$ cat src/rtl/serial_adder_ctrl_pkg.sv
// Shared definitions for the bit-serial adder: FSM state encoding and the
// carry-majority helper used by the full-adder cell.
package serial_adder_ctrl_pkg;

  typedef enum logic [1:0] {
    ST_IDLE  = 2'b00,
    ST_SHIFT = 2'b01,
    ST_DONE  = 2'b10
  } state_t;

  function automatic logic majority(input logic a, input logic b, input logic c);
    return (a & b) | (a & c) | (b & c);
  endfunction

endpackage

$ cat src/rtl/serial_adder_ctrl_fa_bit.sv
// Purely combinational 1-bit full adder; the only arithmetic cell of the
// serial adder, reused once per bit.
module fa_bit
  import serial_adder_ctrl_pkg::*;
(
  input  logic A,
  input  logic B,
  input  logic Ci,
  output logic S,
  output logic Co
);

  assign S  = A ^ B ^ Ci;
  assign Co = majority(A, B, Ci);

endmodule

$ cat src/rtl/serial_adder_ctrl.sv
// Bit-serial adder sequencer: one full-adder cell walks the operands LSB
// first over WIDTH cycles, then pulses Done with {Cout, Sum}.
module serial_adder_ctrl
  import serial_adder_ctrl_pkg::*;
#(
  parameter int WIDTH = 8,
  parameter int CNT_W = $clog2(WIDTH + 1)
) (
  input  logic             CLK,
  input  logic             RESET,
  input  logic             Start,
  input  logic [WIDTH-1:0] DataA,
  input  logic [WIDTH-1:0] DataB,
  input  logic             Cin,
  output logic             Busy,
  output logic             Done,
  output logic [WIDTH-1:0] Sum,
  output logic             Cout
);

  state_t             state_r;
  state_t             next_state_s;
  logic [WIDTH-1:0]   sh_a_r;
  logic [WIDTH-1:0]   sh_b_r;
  logic [WIDTH-1:0]   sum_r;
  logic [CNT_W-1:0]   cnt_r;
  logic               carry_r;
  logic               cout_r;
  logic               busy_r;
  logic               done_r;
  logic               busy_nxt_s;
  logic               done_nxt_s;
  logic               last_bit_s;
  logic               fa_s;
  logic               fa_co;

  assign last_bit_s = (cnt_r == CNT_W'(WIDTH - 1));

  fa_bit u_fa (
    .A  (sh_a_r[0]),
    .B  (sh_b_r[0]),
    .Ci (carry_r),
    .S  (fa_s),
    .Co (fa_co)
  );

  // State register; an illegal encoding falls back to IDLE via next-state logic.
  always_ff @(posedge CLK or posedge RESET) begin
    if (RESET) begin
      state_r <= ST_IDLE;
    end else begin
      state_r <= next_state_s;
    end
  end

  // Next-state decode.
  always_comb begin
    next_state_s = ST_IDLE;
    case (state_r)
      ST_IDLE: begin
        if (Start) begin
          next_state_s = ST_SHIFT;
        end else begin
          next_state_s = ST_IDLE;
        end
      end
      ST_SHIFT: begin
        if (last_bit_s) begin
          next_state_s = ST_DONE;
        end else begin
          next_state_s = ST_SHIFT;
        end
      end
      ST_DONE: next_state_s = ST_IDLE;
      default: next_state_s = ST_IDLE;
    endcase
  end

  // Output decode from the upcoming state so Busy/Done can be registered.
  always_comb begin
    busy_nxt_s = 1'b0;
    done_nxt_s = 1'b0;
    case (next_state_s)
      ST_IDLE: begin
        busy_nxt_s = 1'b0;
        done_nxt_s = 1'b0;
      end
      ST_SHIFT: begin
        busy_nxt_s = 1'b1;
        done_nxt_s = 1'b0;
      end
      ST_DONE: begin
        busy_nxt_s = 1'b1;
        done_nxt_s = 1'b1;
      end
      default: begin
        busy_nxt_s = 1'b0;
        done_nxt_s = 1'b0;
      end
    endcase
  end

  // Datapath: operand capture, serial shift, carry, counter, result and flags.
  always_ff @(posedge CLK or posedge RESET) begin
    if (RESET) begin
      sh_a_r  <= '0;
      sh_b_r  <= '0;
      sum_r   <= '0;
      cnt_r   <= '0;
      carry_r <= 1'b0;
      cout_r  <= 1'b0;
      busy_r  <= 1'b0;
      done_r  <= 1'b0;
    end else begin
      busy_r <= busy_nxt_s;
      done_r <= done_nxt_s;
      case (state_r)
        ST_IDLE: begin
          if (Start) begin
            sh_a_r  <= DataA;
            sh_b_r  <= DataB;
            carry_r <= Cin;
            cnt_r   <= '0;
          end
        end
        ST_SHIFT: begin
          sum_r   <= {fa_s, sum_r[WIDTH-1:1]};
          carry_r <= fa_co;
          sh_a_r  <= {1'b0, sh_a_r[WIDTH-1:1]};
          sh_b_r  <= {1'b0, sh_b_r[WIDTH-1:1]};
          cnt_r   <= cnt_r + CNT_W'(1);
          // Cout only moves on the final bit so it holds between operations.
          if (last_bit_s) begin
            cout_r <= fa_co;
          end
        end
        default: begin
        end
      endcase
    end
  end

  assign Busy = busy_r;
  assign Done = done_r;
  assign Sum  = sum_r;
  assign Cout = cout_r;

endmodule
$ cat config.mk
export PLATFORM = asap7
export DESIGN_NAME = serial_adder_ctrl
export DESIGN_NICKNAME = d
export VERILOG_FILES = /design/src/rtl/serial_adder_ctrl_pkg.sv /design/src/rtl/serial_adder_ctrl_fa_bit.sv /design/src/rtl/serial_adder_ctrl.sv
export SDC_FILE = /design/constraint.sdc
export NUM_CORES = 1
export LEC_CHECK = 0
export ABC_AREA = 1
export BUFFER_PORTS_ARGS = -buffer_cell BUFx2_ASAP7_75t_R
export CAP_MARGIN = 20
export CELL_PAD_IN_SITES_DETAIL_PLACEMENT = 1
export CELL_PAD_IN_SITES_GLOBAL_PLACEMENT = 1
export CORE_MARGIN = 1.2
export CORE_UTILIZATION = 45
export CORNER = WC
export CTS_CLUSTER_DIAMETER = 30
export CTS_CLUSTER_SIZE = 16
export DETAILED_ROUTE_END_ITERATION = 8
export PLACE_DENSITY = 0.89
export SLEW_MARGIN = 20
export SYNTH_ARGS = -nofsm -noshare
export SYNTH_HDL_FRONTEND = slang
export SYNTH_SLANG_ARGS = --single-unit
$ cat constraint.sdc
# times in ps, capacitances in fF
create_clock -name CLK -period 405 [get_ports CLK]
set_input_delay 40.5 -clock CLK [delete_from_list [all_inputs] [get_ports CLK]]
set_output_delay 40.5 -clock CLK [all_outputs]
set_load 1 [all_outputs]
* After elaboration in Yosys (flattened, before gate mapping)
Cells that the tools add are included.
Storage, ports and cells: flip-flop bits (word level) 34, output and inout bits 11, word-level logic and storage cells 40
Cells by class: equal/unequal tests 5, bitwise gates (word level) 7, $add $sub $neg 1, reductions and logical operators 5, multiplexer cells 13
Operators with widths (number):
- one-hot mux 8 bit (2 select lines) | 2
- two-way mux 8 bit | 2
- one-hot mux 4 bit (2 select lines) | 1
- adder 4 x 1 -> 4 bit (second input constant) | 1
- == test 2 x 1 -> 1 bit (second input constant) | 2
- == test 4 x 3 -> 1 bit (second input constant) | 1
- two-way mux 1 bit | 4
- two-way mux 4 bit | 1
- one-hot mux 2 bit (2 select lines) | 1
- AND reduction 2 bit | 2
- AND 1 bit | 3
- == test 2 bit (second input constant) | 1
- logical NOT 2 bit | 1
- two-way mux 2 bit | 1
- inequality test 2 bit (second input constant) | 1
- bitwise OR 1 bit | 2
- one-hot mux 1 bit (2 select lines) | 1
- nonzero test 2 bit | 1
- OR reduction 2 bit | 1
- XOR 1 bit | 2

* Depth between registers and ports, before layout
Gate-level depths: netlist of run 1.
depth in word-level cells 6, gate-level depth with buffers 6, depth with buffers taken out 5

* Hierarchy
Synthesis of run 1 repeated with hierarchy kept, for this count alone.
Unflattened totals: cell total of the unflattened synthesis 182, area, all modules 26.025 um^2
Modules (own cells, without submodules):
- serial_adder_ctrl | times used 1, area an instance 25.675 um^2, cells an instance 179
- fa_bit | times used 1, area an instance 0.350 um^2, cells an instance 3

* Least setup slack after synthesis of run 1
Ideal clock, no wire load.
path kind flip-flop to flip-flop, start point register state_r[0], end point register sh_b_r[1], path slack 86.9 ps, stages on the path, launching flop included 7, path buffers 1, required time 370.0 ps, data arrival time 283.1 ps, path through DFFASRHQNx1 > INVx4 > NAND2x2 > BUFx6f > NOR2x1 > AOI21x1 > NAND2x2
Between the ends: cells in the longest elaborated chain, start to end 3, elaborated cells between the ends (all ways) 6, those cells by class 2 x eq/ne; 1 x mux; 3 x reduce/logical
RTL lines:
- start: declaration | line serial_adder_ctrl.sv:21 | state_t state_r;
- start signal: assignment | line serial_adder_ctrl.sv:52 | state_r <= next_state_s;
- == test 2 x 1 -> 1 bit or logical NOT 2 bit (tied branches) | line serial_adder_ctrl.sv:117 | case (state_r)
- nonzero test 2 bit (no source line) or inequality test 2 bit (tied branches)
- AND reduction 2 bit (no source line)
- end signal: assignment | line serial_adder_ctrl.sv:121 | sh_b_r <= DataB;
- end signal: assignment | line serial_adder_ctrl.sv:130 | sh_b_r <= {1'b0, sh_b_r[WIDTH-1:1]};
- end: declaration | line serial_adder_ctrl.sv:24 | logic [WIDTH-1:0] sh_b_r;
Parallel ways exist; a longest one is shown, timed or not. A chain may end at the register's enable or synchronous reset.

* Worst setup path after layout of run 1
start point register done_r (netlist: Done), end point output port Done
RTL lines:
- start: declaration | line serial_adder_ctrl.sv:30 | logic done_r;
- start signal: assignment | line serial_adder_ctrl.sv:116 | done_r <= done_nxt_s;
- end: declaration | line serial_adder_ctrl.sv:16 | output logic Done,
No word-level cell between the ends.

==> results of run 1 <==
==> power groups by stage <==
stage          registers (mW)  clock network [mW]  logic [mW]
2_1_floorplan           0.145                   0       0.190
3_3_place_gp            0.146                   0       0.216
3_5_place_dp            0.146                   0       0.221
4_1_cts                 0.144              0.0536       0.224
5_1_grt                 0.147              0.0559       0.237
6_report                0.144              0.0530       0.221
==> cells by family after synthesis <==
logic type                 Yosys count  synth area share, %
AOI/OAI and AO/OA                   40                 17.8
buffers and inverters               32                 7.80
DFF                                 33                 49.9
adders and majority gates            1                0.814
xor gates and xnor gates             1                0.640
other                                1                0.175
and+or+nand+nor                     60                 22.9
==> critical path, cell delays in order (launching register included) <==
cell and delay, ps:
DFFASRHQNx1 128, INVx1 59, BUFx2 46
==> through the flow <==
stage	setup WS, ps	instances
2_1_floorplan	86.9	200
3_3_place_gp	67.6	284
3_5_place_dp	63.6	284
4_1_cts	54.4	309
5_1_grt	41.1	309
6_report	56.0	309
==> worst paths after layout <==
kind / start / end / cells past startpoint
worst max register to register: state_r[0]$_DFF_PP0_ / cnt_r[3]$_DFFE_PP0P_ / 5
worst min-delay path: RESET / Sum[6]$_DFFE_PP0P_ / 2
worst min register to register: cnt_r[3]$_DFFE_PP0P_ / cnt_r[3]$_DFFE_PP0P_ / 1
worst max-delay path: Done$_DFF_PP0_ / Done / 2
max in group asynchronous: RESET / cnt_r[0]$_DFFE_PP0P_ / 2
min in group CLK: DataB[6] / sh_b_r[6]$_DFFE_PP0P_ / 4
==> per-layer routing <==
layer | up-vias | share of wire [%] | track usage, %
M5 | 0 | 2.9 | 2.06
M7 | - | 0 | 0
M3 | 70 | 51 | 12.6
M4 | 20 | 7.5 | 2.57
M2 | 905 | 38 | 12.7
M6 | 0 | 0 | 0
M1 | 657 | - | -
==> layout by cell type, fill, tap and decap left out, types with 3 or more instances in the layout <==
cell type,instances
NOR2x1,21
AOI21x1,23
OR3x1,5
DFFASRHQNx1,33
NAND2x1,12
OR2x2,6
NAND2x2,7
INVx1,22
TIEHIx1,33
AND2x2,7
BUFx2,55
AO21x1,9
BUFx3,3
OAI21x1,3
AO22x2,3
==> Yosys cell counts (all sizes together) <==
cell type	number	area [µm²]
AND2	7	0.612
AND3	1	0.0875
AO21	9	0.787
AO22	3	0.437
AOI21	23	2.68
BUF	6	0.729
DFFASRHQN	33	12.5
FA	1	0.204
INV	26	1.22
NAND2	19	2.07
NAND3	1	0.160
NOR2	21	1.84
OA21	2	0.204
OAI21	3	0.350
OR2	6	0.525
OR3	5	0.437
TIEHI	1	0.0437
XOR2	1	0.160
==> sequential cells by signal (all words and copies together), names as in the netlist <==
name / count
Busy: 1
carry_r: 1
state_r: 1
sh_b_r: 8
Sum: 8
Done: 1
Cout: 1
cnt_r: 4
sh_a_r: 8
==> layout make-up <==
class,count,area (µm²)
fillers,414,21.8
flip-flops and latches,33,12.5
clock buffers,8,0.846
inverters,26,1.24
repair buffers,53,3.98
well taps,54,1.57
tie cells,33,1.44
multi-input cells,102,10.6
==> summary.md, run 1 <==
| Metric | Value |
|---|---|
| Reg-to-reg setup timing slack | `about 60 ps` |
| Io pins | `31` |
| Deepest clock path buffer count | `2` |
| Die area | `97.3 µm²` |
| Detailed Routing Iterations Pass 1 | `2` |
| CTS sink count | `33` |
| Largest net degree at the start of global routing | `34` |
| Initial DRC Count | `22` |
| Total track usage | `6.16%` |
| Max cap viols | `0` |
| TNS Setup | `0 ps` |
| Worst VDD drop | `2.91 mV` |
| Post-Syn Instances | `around 170` |
| Chip width | `around 9.9 µm` |
| Final Hold Fails | `0` |
| Internal power | `between 0.2 and 0.25 mW` |
| DPL Wire Length | `between 300 and 400 µm` |
| Mapped Area | `between 20 and 30 µm²` |
| FP Rows | `27` |
| Crit-path max FO | `6` |
| Routability cong. | `between 0.5 and 0.6` |
| Wire length on M2 | `approximately 170 µm` |
| Fin. max-slew vios | `0` |
| ANT nets after route | `0` |
| Starting density of the core | `46.5%` |
| Clk slew on worst S/H paths | `between 40 and 50 ps` |
| Run status | `finished clean` |
| Worst-Margin Slew | `220 ps` |
| P&R area growth vs syn | `28.3%` |
| Yosys reg bits | `33` |
| N_diodes | `0` |
| Max H-tree Level | `2` |
| Post-CTS setup buffer count | `0` |
| WL/cell | `between 1 and 1.5 µm` |
| Period utilization | `a little under nine tenths` |
| Final core utilization | `between 50% and 60%` |
| Crit start category | `flop` |
| Min Hold Slack | `9.27 ps` |
| Layout Nets | `between 200 and 300` |
| Combinational power share | `52.9%` |
| Data arrival, critical path | `308 ps` |
| Die Y | `around 9.9 µm` |
| Total power | `around 0.42 mW` |
| WP data required | `roughly 360 ps` |
| Post-synthesis sequential area ratio | `approximately half` |
| CTS root buffer | `BUFx2` |
| Crit Path Class | `reg2out` |
| Endpoint class of the critical path | `primary output` |
| Final setup viols | `0` |
| Warnings, synthesis | `1` |
| Port Buffer Count | `30` |
| First-pass GRT wire length | `760 µm` |
| RSZ-0062 raised after global routing | `false` |
| Total CTS buffers | `5` |
| Post-CTS sizing | `0` |
| M3 Wirelength | `225 µm` |
| Layout cell share with drive strength beyond 1 | `between 30% and 40%` |
| Via density | `~5.3` |
| Clock Latency Late Sink | `between 70 and 80 ps` |
| Min cycle time layout | `around 350 ps` |
| Core footprint | `53.9 µm²` |
| Placed instance area | `around 30 µm²` |
| Hold_buf cts | `17` |
| Switching Share | `40.6%` |
| Pwr per Cell Area | `around 13,000 nW/µm²` |
| Net switching power | `between 0.15 and 0.2 mW` |
| Max Clock Freq | `2.87 GHz` |
| Count of different cell masters after synthesis | `24` |
| Vias in the first global route | `around 1,700` |
| Overflow after GRT | `0` |
| Design area | `between 30 and 40 µm²` |
| Reg power frac | `34.5%` |
| Clock network power share | `approximately 13%` |
| Clock Skew | `approximately 8.1 ps` |
| HP Class | `in2async` |
| CTS tree | `done` |
| DRC | `0` |
| Vias | `1,652` |
| Slew Limit Headroom | `31.1%` |
| Syn_area_per_cell | `0.149 µm²` |
| WL M4 | `between 30 and 40 µm` |
| Leakage power | `~300 nW` |
| Final WL | `about 440 µm` |
Power figures use the tool's default switching activity.
==> inputs of run 2 (changes only) <==
Settings changed: SYNTH_HIERARCHICAL from default to 1, SYNTH_MINIMUM_KEEP_SIZE from default to 0.
==> summary.md, run 2 <==
| Metric | Value |
|---|---|
| Largest cells by area after synthesis | `DFFASRHQNx1, OAI21x1, NOR2x1 (was DFFASRHQNx1, AOI21x1, NOR2x1)` |
| Period utilization | `93.9% (was 86.2%)` |
| Final setup viols | `0 (unchanged)` |
| Layout cell share with drive strength beyond 1 | `27.2% (was 35.7%)` |
| Fin. max-slew vios | `0 (unchanged)` |
| Clk slew on worst S/H paths | `50 ps (was 47 ps)` |
| Endpoint class of the critical path | `flop (was primary output)` |
| Vias | `1,781 (was 1,652)` |
| Data arrival, critical path | `432 ps (was 308 ps)` |
| DPL Wire Length | `341 µm (was 347 µm)` |
| Synth top cells by count | `INVx1, DFFASRHQNx1, OAI21x1 (was DFFASRHQNx1, AOI21x1, INVx1)` |
| Via density | `5.58 (was 5.35)` |
| Vias in the first global route | `1,825 (was 1,658)` |
| Footprint of the multi-input gates | `10.5 µm² (was 10.6 µm²)` |
| Io pins | `31 (unchanged)` |
| DP Cell Count | `294 (was 284)` |
| Final core utilization | `59.2% (was 59.6%)` |
| Overflow after GRT | `0 (unchanged)` |
| WP data required | `457 ps (was 365 ps)` |
| Post-synth top area cell | `DFFASRHQNx1 (unchanged)` |
| Clock Skew | `7.79 ps (was 8.10 ps)` |
| Crit-path max FO | `20 (was 6)` |
| Top_reg_cell synth | `DFFASRHQNx1 (unchanged)` |
| CP Capture Point | `cnt_r[3]$_DFFE_PP0P_ (was Done)` |
| Layout Nets | `285 (was 275)` |
| Final WL | `472 µm (was 442 µm)` |
| Die Y | `10.0 µm (was 9.86 µm)` |
| CP Cell Sequence | `INVx1 -> OAI21x1 -> BUFx2 -> AOI21x1 -> OAI21x1 (was INVx1 -> BUFx2)` |
| Chip width | `10.0 µm (was 9.86 µm)` |
| Crit path from | `state_r[0]$_DFF_PP0_ (was Done$_DFF_PP0_)` |
| CTS tree | `done (unchanged)` |
| Max cap viols | `0 (unchanged)` |
| Worst VDD drop | `3.59 mV (was 2.91 mV)` |
| Reg-to-reg setup timing slack | `25 ps (was 59 ps)` |
| First-pass GRT wire length | `791 µm (was 760 µm)` |
| Crit Path Class | `reg2reg (was reg2out)` |
| Starting density of the core | `47.2% (was 46.5%)` |
| Worst path max stage delay | `119 ps (was 128 ps)` |
| Post-synthesis sequential area ratio | `48.1% (was 49.9%)` |
| Warnings, synthesis | `33 (was 1)` |
| Mapped Area | `26.0 µm² (was 25.1 µm²)` |
| Total power | `0.459 mW (was 0.418 mW)` |
| FF-to-FF path depth | `5 (unchanged)` |
| Crit start category | `flop (unchanged)` |
| TNS Setup | `0 ps (unchanged)` |
| Leading cell types in the layout, fill and taps excluded | `BUFx2, DFFASRHQNx1, TIEHIx1, INVx1, OAI21x1 (was BUFx2, DFFASRHQNx1, TIEHIx1)` |
| Wire length on M2 | `182 µm (was 170 µm)` |
| Total CTS buffers | `5 (unchanged)` |
| Count of different cell masters after synthesis | `24 (unchanged)` |
| Detailed Routing Iterations Pass 1 | `2 (unchanged)` |
| WL M4 | `28 µm (was 33 µm)` |
| FP Rows | `27 (unchanged)` |
| M3 Wirelength | `241 µm (was 225 µm)` |
| N_diodes | `0 (unchanged)` |
| Total track usage | `6.25% (was 6.16%)` |
| Post-Syn Instances | `182 (was 168)` |
| Max H-tree Level | `2 (unchanged)` |
| Leakage power | `293 nW (was 297 nW)` |
| RSZ-0062 raised after global routing | `false (unchanged)` |
| Reg2reg end | `cnt_r[3]$_DFFE_PP0P_ (unchanged)` |
| DRC | `0 (unchanged)` |
| CTS root buffer | `BUFx2 (unchanged)` |
| Post-CTS sizing | `0 (unchanged)` |
| Min cycle time layout | `380 ps (was 349 ps)` |
| Die area | `100 µm² (was 97.3 µm²)` |
| Clock Latency Late Sink | `78 ps (was 77 ps)` |
| Deepest clock path buffer count | `2 (unchanged)` |
| Most used cell, CP | `OAI21x1` |
| CTS sink count | `33 (unchanged)` |
| Count leader, synth | `INVx1 (was DFFASRHQNx1)` |
| WL/cell | `1.48 µm (was 1.43 µm)` |
| Pwr per Cell Area | `14,100 nW/µm² (was 13,000 nW/µm²)` |
| Routability cong. | `0.537 (was 0.521)` |
| Layout fillers | `431 (was 414)` |
| Max Clock Freq | `2.63 GHz (was 2.87 GHz)` |
| Final Hold Fails | `0 (unchanged)` |
| Register area | `12.5 µm² (unchanged)` |
| Crit-path slowest cell | `DFFASRHQNx1 (unchanged)` |
| Post-Layout Cell Count | `319 (was 309)` |
| HP Class | `in2async (unchanged)` |
| Slew Limit Headroom | `32.9% (was 31.1%)` |
| Yosys reg bits | `33 (unchanged)` |
| Initial DRC Count | `8 (was 22)` |
| Reg2reg start | `state_r[0]$_DFF_PP0_ (unchanged)` |
| Ys async rst share | `100% (unchanged)` |
| Port Buffer Count | `30 (unchanged)` |
| Commonest non-fill, non-tap cell in the layout | `BUFx2 (unchanged)` |
| Min Hold Slack | `10.7 ps (was 9.27 ps)` |
| P&R area growth vs syn | `25.4% (was 28.3%)` |
| Run status | `finished clean (unchanged)` |
| Worst-Margin Slew | `215 ps (was 220 ps)` |
| Core footprint | `55.1 µm² (was 53.9 µm²)` |
| Syn_area_per_cell | `0.143 µm² (was 0.149 µm²)` |
| Largest net degree at the start of global routing | `34 (unchanged)` |
| ANT nets after route | `0 (unchanged)` |
| Post-synth top area share | `48.1% (was 49.9%)` |
run 2: cell types whose count changed in the layout (fill, tap and decap cells not counted), moves of 3 or more:
cell / delta
INVx1: +11
NAND2x1: +9
AO21x1: -3
AOI21x1: -22
BUFx3: -3
OAI21x1: +30
OR2x2: -6
AND2x2: -7
AO21x2: +3
OR3x1: -5
NAND2x2: -7
NOR2x1: +6
run 2: power by group:
part / switching (mW) / total, mW / leakage (nW) / internal (mW)
combinational: 0.150 / 0.254 / 200 / 0.104
clock: 0.0253 / 0.0562 / 15.6 / 0.0308
sequential: 0.0203 / 0.149 / 77.0 / 0.128
total: 0.196 / 0.459 / 293 / 0.263
run 2: layout make-up:
cell class,count,area share (%)
Clock buffer,8,2.81
Inverter,39,5.98
Sequential cell,33,38.3
Tap cell,54,4.82
Multi-Input combinational cell,102,32.0
Tie cell,33,4.42
Timing Repair Buffer,50,11.6
run 2: routing by layer:
layer	GRT usage, %	share of wire [%]	vias to the layer above
M5	2.50	4.0	0
M3	12.9	51	60
M7	0	0	-
M4	2.66	5.9	21
M1	-	-	681
M2	12.4	39	1019
M6	0	0	0
run 2: worst max-delay path: cells and delay by family (launching register included):
family,cells,cell delay (ps)
buffers and inverters,2,130
flip-flops,1,119
AO/OA/AOI/OAI,3,105
run 2: kinds of logic (layout without fill, tap and decap cells):
family	Yosys count	after routing	share of synthesized area, %
AOI/OAI and AO/OA	48	48	20.8
xor gates and xnor gates	1	1	0.616
and+or+nand+nor	52	52	18.0
other	1	33	0.168
buffers and inverters	46	97	11.6
DFF	33	33	48.1
adders and majority gates	1	1	0.784
run 2: through the flow:
step                setup slack, ps  area [µm²]
finish                         24.7        32.6
global route                   11.6        32.6
CTS                            23.0        32.6
detailed placement             24.0        30.5
global placement               34.1        30.5
floorplan                      78.4        27.4
run 2: how the worst min path moves through the flow:
| stage | slack, ps | endpoint | startpoint | cells past startpoint |
|---|---|---|---|---|
| 3_5_place_dp | 78 | sh_b_r[7]$_DFFE_PP0P_ | DataB[7] | 2 |
| 4_1_cts | 11 | sh_b_r[2]$_DFFE_PP0P_ | RESET | 2 |
| 3_3_place_gp | 77 | sh_b_r[7]$_DFFE_PP0P_ | DataB[7] | 2 |
| 6_report | 11 | sh_b_r[3]$_DFFE_PP0P_ | RESET | 2 |
| 2_1_floorplan | 50 | sh_a_r[7]$_DFFE_PP0P_ | DataA[7] | 1 |
| 5_1_grt | 6 | sh_a_r[0]$_DFFE_PP0P_ | DataA[0] | 4 |
run 2: timing repair:
item | 4_1_cts | 5_1_grt
setup buffers | 0 | 0
hold buffers | 17 | 0
hold endpoints to repair | 17 | 0
==> inputs of run 3 (changes only) <==
Settings changed: CELL_PAD_IN_SITES_DETAIL_PLACEMENT 1 to 0, SYNTH_HIERARCHICAL 1 to default, SYNTH_MINIMUM_KEEP_SIZE 0 to default.
==> summary.md, run 3 (same netlist as run 1, synthesis figures left out) <==
| Metric | Value |
|---|---|
| Highest metal used | `M5 (unchanged)` |
| Total track usage | `5.56% (was 6.25%)` |
| Beginning of the worst hold path | `DataB[7]` |
| HP Class | `in2reg (was in2async)` |
| Min cycle time layout | `348 ps (was 380 ps)` |
| Initial DRC Count | `19 (was 8)` |
| RSZ-0062 raised after global routing | `false (unchanged)` |
| Starting density of the core | `46.5% (was 47.2%)` |
| Overflow after GRT | `0 (unchanged)` |
| FF-to-FF path depth | `5 (unchanged)` |
| Commonest non-fill, non-tap cell in the layout | `BUFx2 (unchanged)` |
| Vias in the first global route | `1,574 (was 1,825)` |
| Post-CTS sizing | `0 (unchanged)` |
| Final core utilization | `59.3% (was 59.2%)` |
| DP Cell Count | `284 (was 294)` |
| Endpoint class of the critical path | `flop (unchanged)` |
| FP Rows | `27 (unchanged)` |
| M3 Wirelength | `188 µm (was 241 µm)` |
| Final setup viols | `0 (unchanged)` |
| Fin. max-slew vios | `0 (unchanged)` |
| WL M4 | `32 µm (was 28 µm)` |
| Via density | `5.35 (was 5.58)` |
| WL/cell | `1.31 µm (was 1.48 µm)` |
| DRC | `0 (unchanged)` |
| Slew Limit Headroom | `30.0% (was 32.9%)` |
| Layout cell share with drive strength beyond 1 | `35.7% (was 27.2%)` |
| Total CTS buffers | `5 (unchanged)` |
| Crit start category | `flop (unchanged)` |
| DPL Wire Length | `305 µm (was 341 µm)` |
| Clock Skew | `7.24 ps (was 7.79 ps)` |
| Chip width | `9.86 µm (was 10.0 µm)` |
| Die Y | `9.86 µm (was 10.0 µm)` |
| Vias | `1,652 (was 1,781)` |
| Period utilization | `86.0% (was 93.9%)` |
| Crit-path max FO | `9 (was 20)` |
| CTS root buffer | `BUFx2 (unchanged)` |
| Reg2reg end | `cnt_r[3]$_DFFE_PP0P_ (unchanged)` |
| Detailed Routing Iterations Pass 1 | `3 (was 2)` |
| Wire length on M2 | `169 µm (was 182 µm)` |
| Hold Path Sink | `sh_b_r[7]$_DFFE_PP0P_` |
| Worst Hold Depth | `3` |
| Layout Nets | `275 (was 285)` |
| Largest net degree at the start of global routing | `34 (unchanged)` |
| Clock Latency Late Sink | `75 ps (was 78 ps)` |
| Deepest clock path buffer count | `2 (unchanged)` |
| Pwr per Cell Area | `12,700 nW/µm² (was 14,100 nW/µm²)` |
| Total power | `0.406 mW (was 0.459 mW)` |
| Leakage power | `293 nW (about the same)` |
| Clk slew on worst S/H paths | `49 ps (was 50 ps)` |
| ANT nets after route | `0 (unchanged)` |
| Post-Layout Cell Count | `309 (was 319)` |
| Max cap viols | `0 (unchanged)` |
| Reg2reg start | `state_r[0]$_DFF_PP0_ (unchanged)` |
| Max H-tree Level | `2 (unchanged)` |
| N_diodes | `0 (unchanged)` |
| CTS tree | `done (unchanged)` |
| P&R area growth vs syn | `27.6% (was 25.4%)` |
| Routability cong. | `0.521 (was 0.537)` |
| WP data required | `448 ps (was 457 ps)` |
| Max Clock Freq | `2.87 GHz (was 2.63 GHz)` |
| Die area | `97.3 µm² (was 100 µm²)` |
| Run status | `finished clean (unchanged)` |
| First-pass GRT wire length | `702 µm (was 791 µm)` |
| Min Hold Slack | `12.4 ps (was 10.7 ps)` |
| Core footprint | `53.9 µm² (was 55.1 µm²)` |
| Crit Path Class | `reg2reg (unchanged)` |
| Layout fillers | `309 (was 431)` |
| Worst-Margin Slew | `224 ps (was 215 ps)` |
| Final WL | `405 µm (was 472 µm)` |
| Worst VDD drop | `2.61 mV (was 3.59 mV)` |
| Data arrival, critical path | `392 ps (was 432 ps)` |
| Port Buffer Count | `30 (unchanged)` |
| Io pins | `31 (unchanged)` |
| Final Hold Fails | `0 (unchanged)` |
| Reg-to-reg setup timing slack | `57 ps (was 25 ps)` |
| Leading cell types in the layout, fill and taps excluded | `BUFx2, DFFASRHQNx1, TIEHIx1 (was BUFx2, DFFASRHQNx1, TIEHIx1, INVx1, OAI21x1)` |
| CTS sink count | `33 (unchanged)` |
| TNS Setup | `0 ps (unchanged)` |
run 3: cell count changes in the layout (fill, tap and decap cells not counted), sizes merged, moves of 5 or more:
cell	delta
AOI21	+22
INV	-12
OR3	+5
NOR2	-7
AND2	+7
OAI21	-30
OR2	+6
run 3: report_power, final:
part | switching [mW] | internal (mW) | leakage, nW
Combinational | 0.120 | 0.0984 | 209
Sequential | 0.0220 | 0.122 | 74.0
Clock | 0.0246 | 0.0190 | 10.0
Total | 0.167 | 0.239 | 293
run 3: final cells by class:
type | count | area [µm²] | area share [%]
inverter | 26 | 1.24 | 3.87
clock buffer | 7 | 0.612 | 1.91
tap | 54 | 1.57 | 4.92
clock inverter | 1 | 0.0729 | 0.228
tie | 33 | 1.44 | 4.51
multi-input combinational | 102 | 10.6 | 33.0
timing repair buffer | 53 | 3.98 | 12.4
sequential | 33 | 12.5 | 39.1
run 3: how the worst max path moves through the flow:
stage,slack (ps),to,from,depth (start not counted)
floorplan,87,sh_b_r[1]$_DFFE_PP0P_,state_r[0]$_DFF_PP0_,6
global placement,68,sh_b_r[1]$_DFFE_PP0P_,state_r[0]$_DFF_PP0_,5
detailed placement,66,cnt_r[3]$_DFFE_PP0P_,state_r[0]$_DFF_PP0_,5
CTS,56,Done,Done$_DFF_PP0_,2
global route,42,cnt_r[3]$_DFFE_PP0P_,state_r[0]$_DFF_PP0_,5
finish,57,cnt_r[3]$_DFFE_PP0P_,state_r[0]$_DFF_PP0_,5
run 3: critical path, cell delays in order, from the launching register on:
cell and delay (ps):
DFFASRHQNx1 110, INVx4 21, OAI21x1 68, BUFx3 68
AOI21x1 27, OAI21x1 21
run 3: stage by stage:
| step | instance area [µm²] | worst slack, ps |
|---|---|---|
| 6_report | 32.0 | 56.8 |
| 5_1_grt | 32.0 | 42.1 |
| 4_1_cts | 32.0 | 56.2 |
| 3_5_place_dp | 30.1 | 65.6 |
| 3_3_place_gp | 30.1 | 67.6 |
| 2_1_floorplan | 26.5 | 86.9 |
run 3: layer usage:
metal | track usage, % | up-vias
M2 | 13.1 | 907
M6 | 0 | 0
M1 | - | 658
M5 | 1.89 | 0
M7 | 0 | -
M4 | 2.32 | 16
M3 | 10.0 | 71
run 3: what timing repair did:
item / in CTS / in global routing
setup buffers: 0 / 0
hold buffers: 17 / 0
hold endpoints to repair: 17 / 0
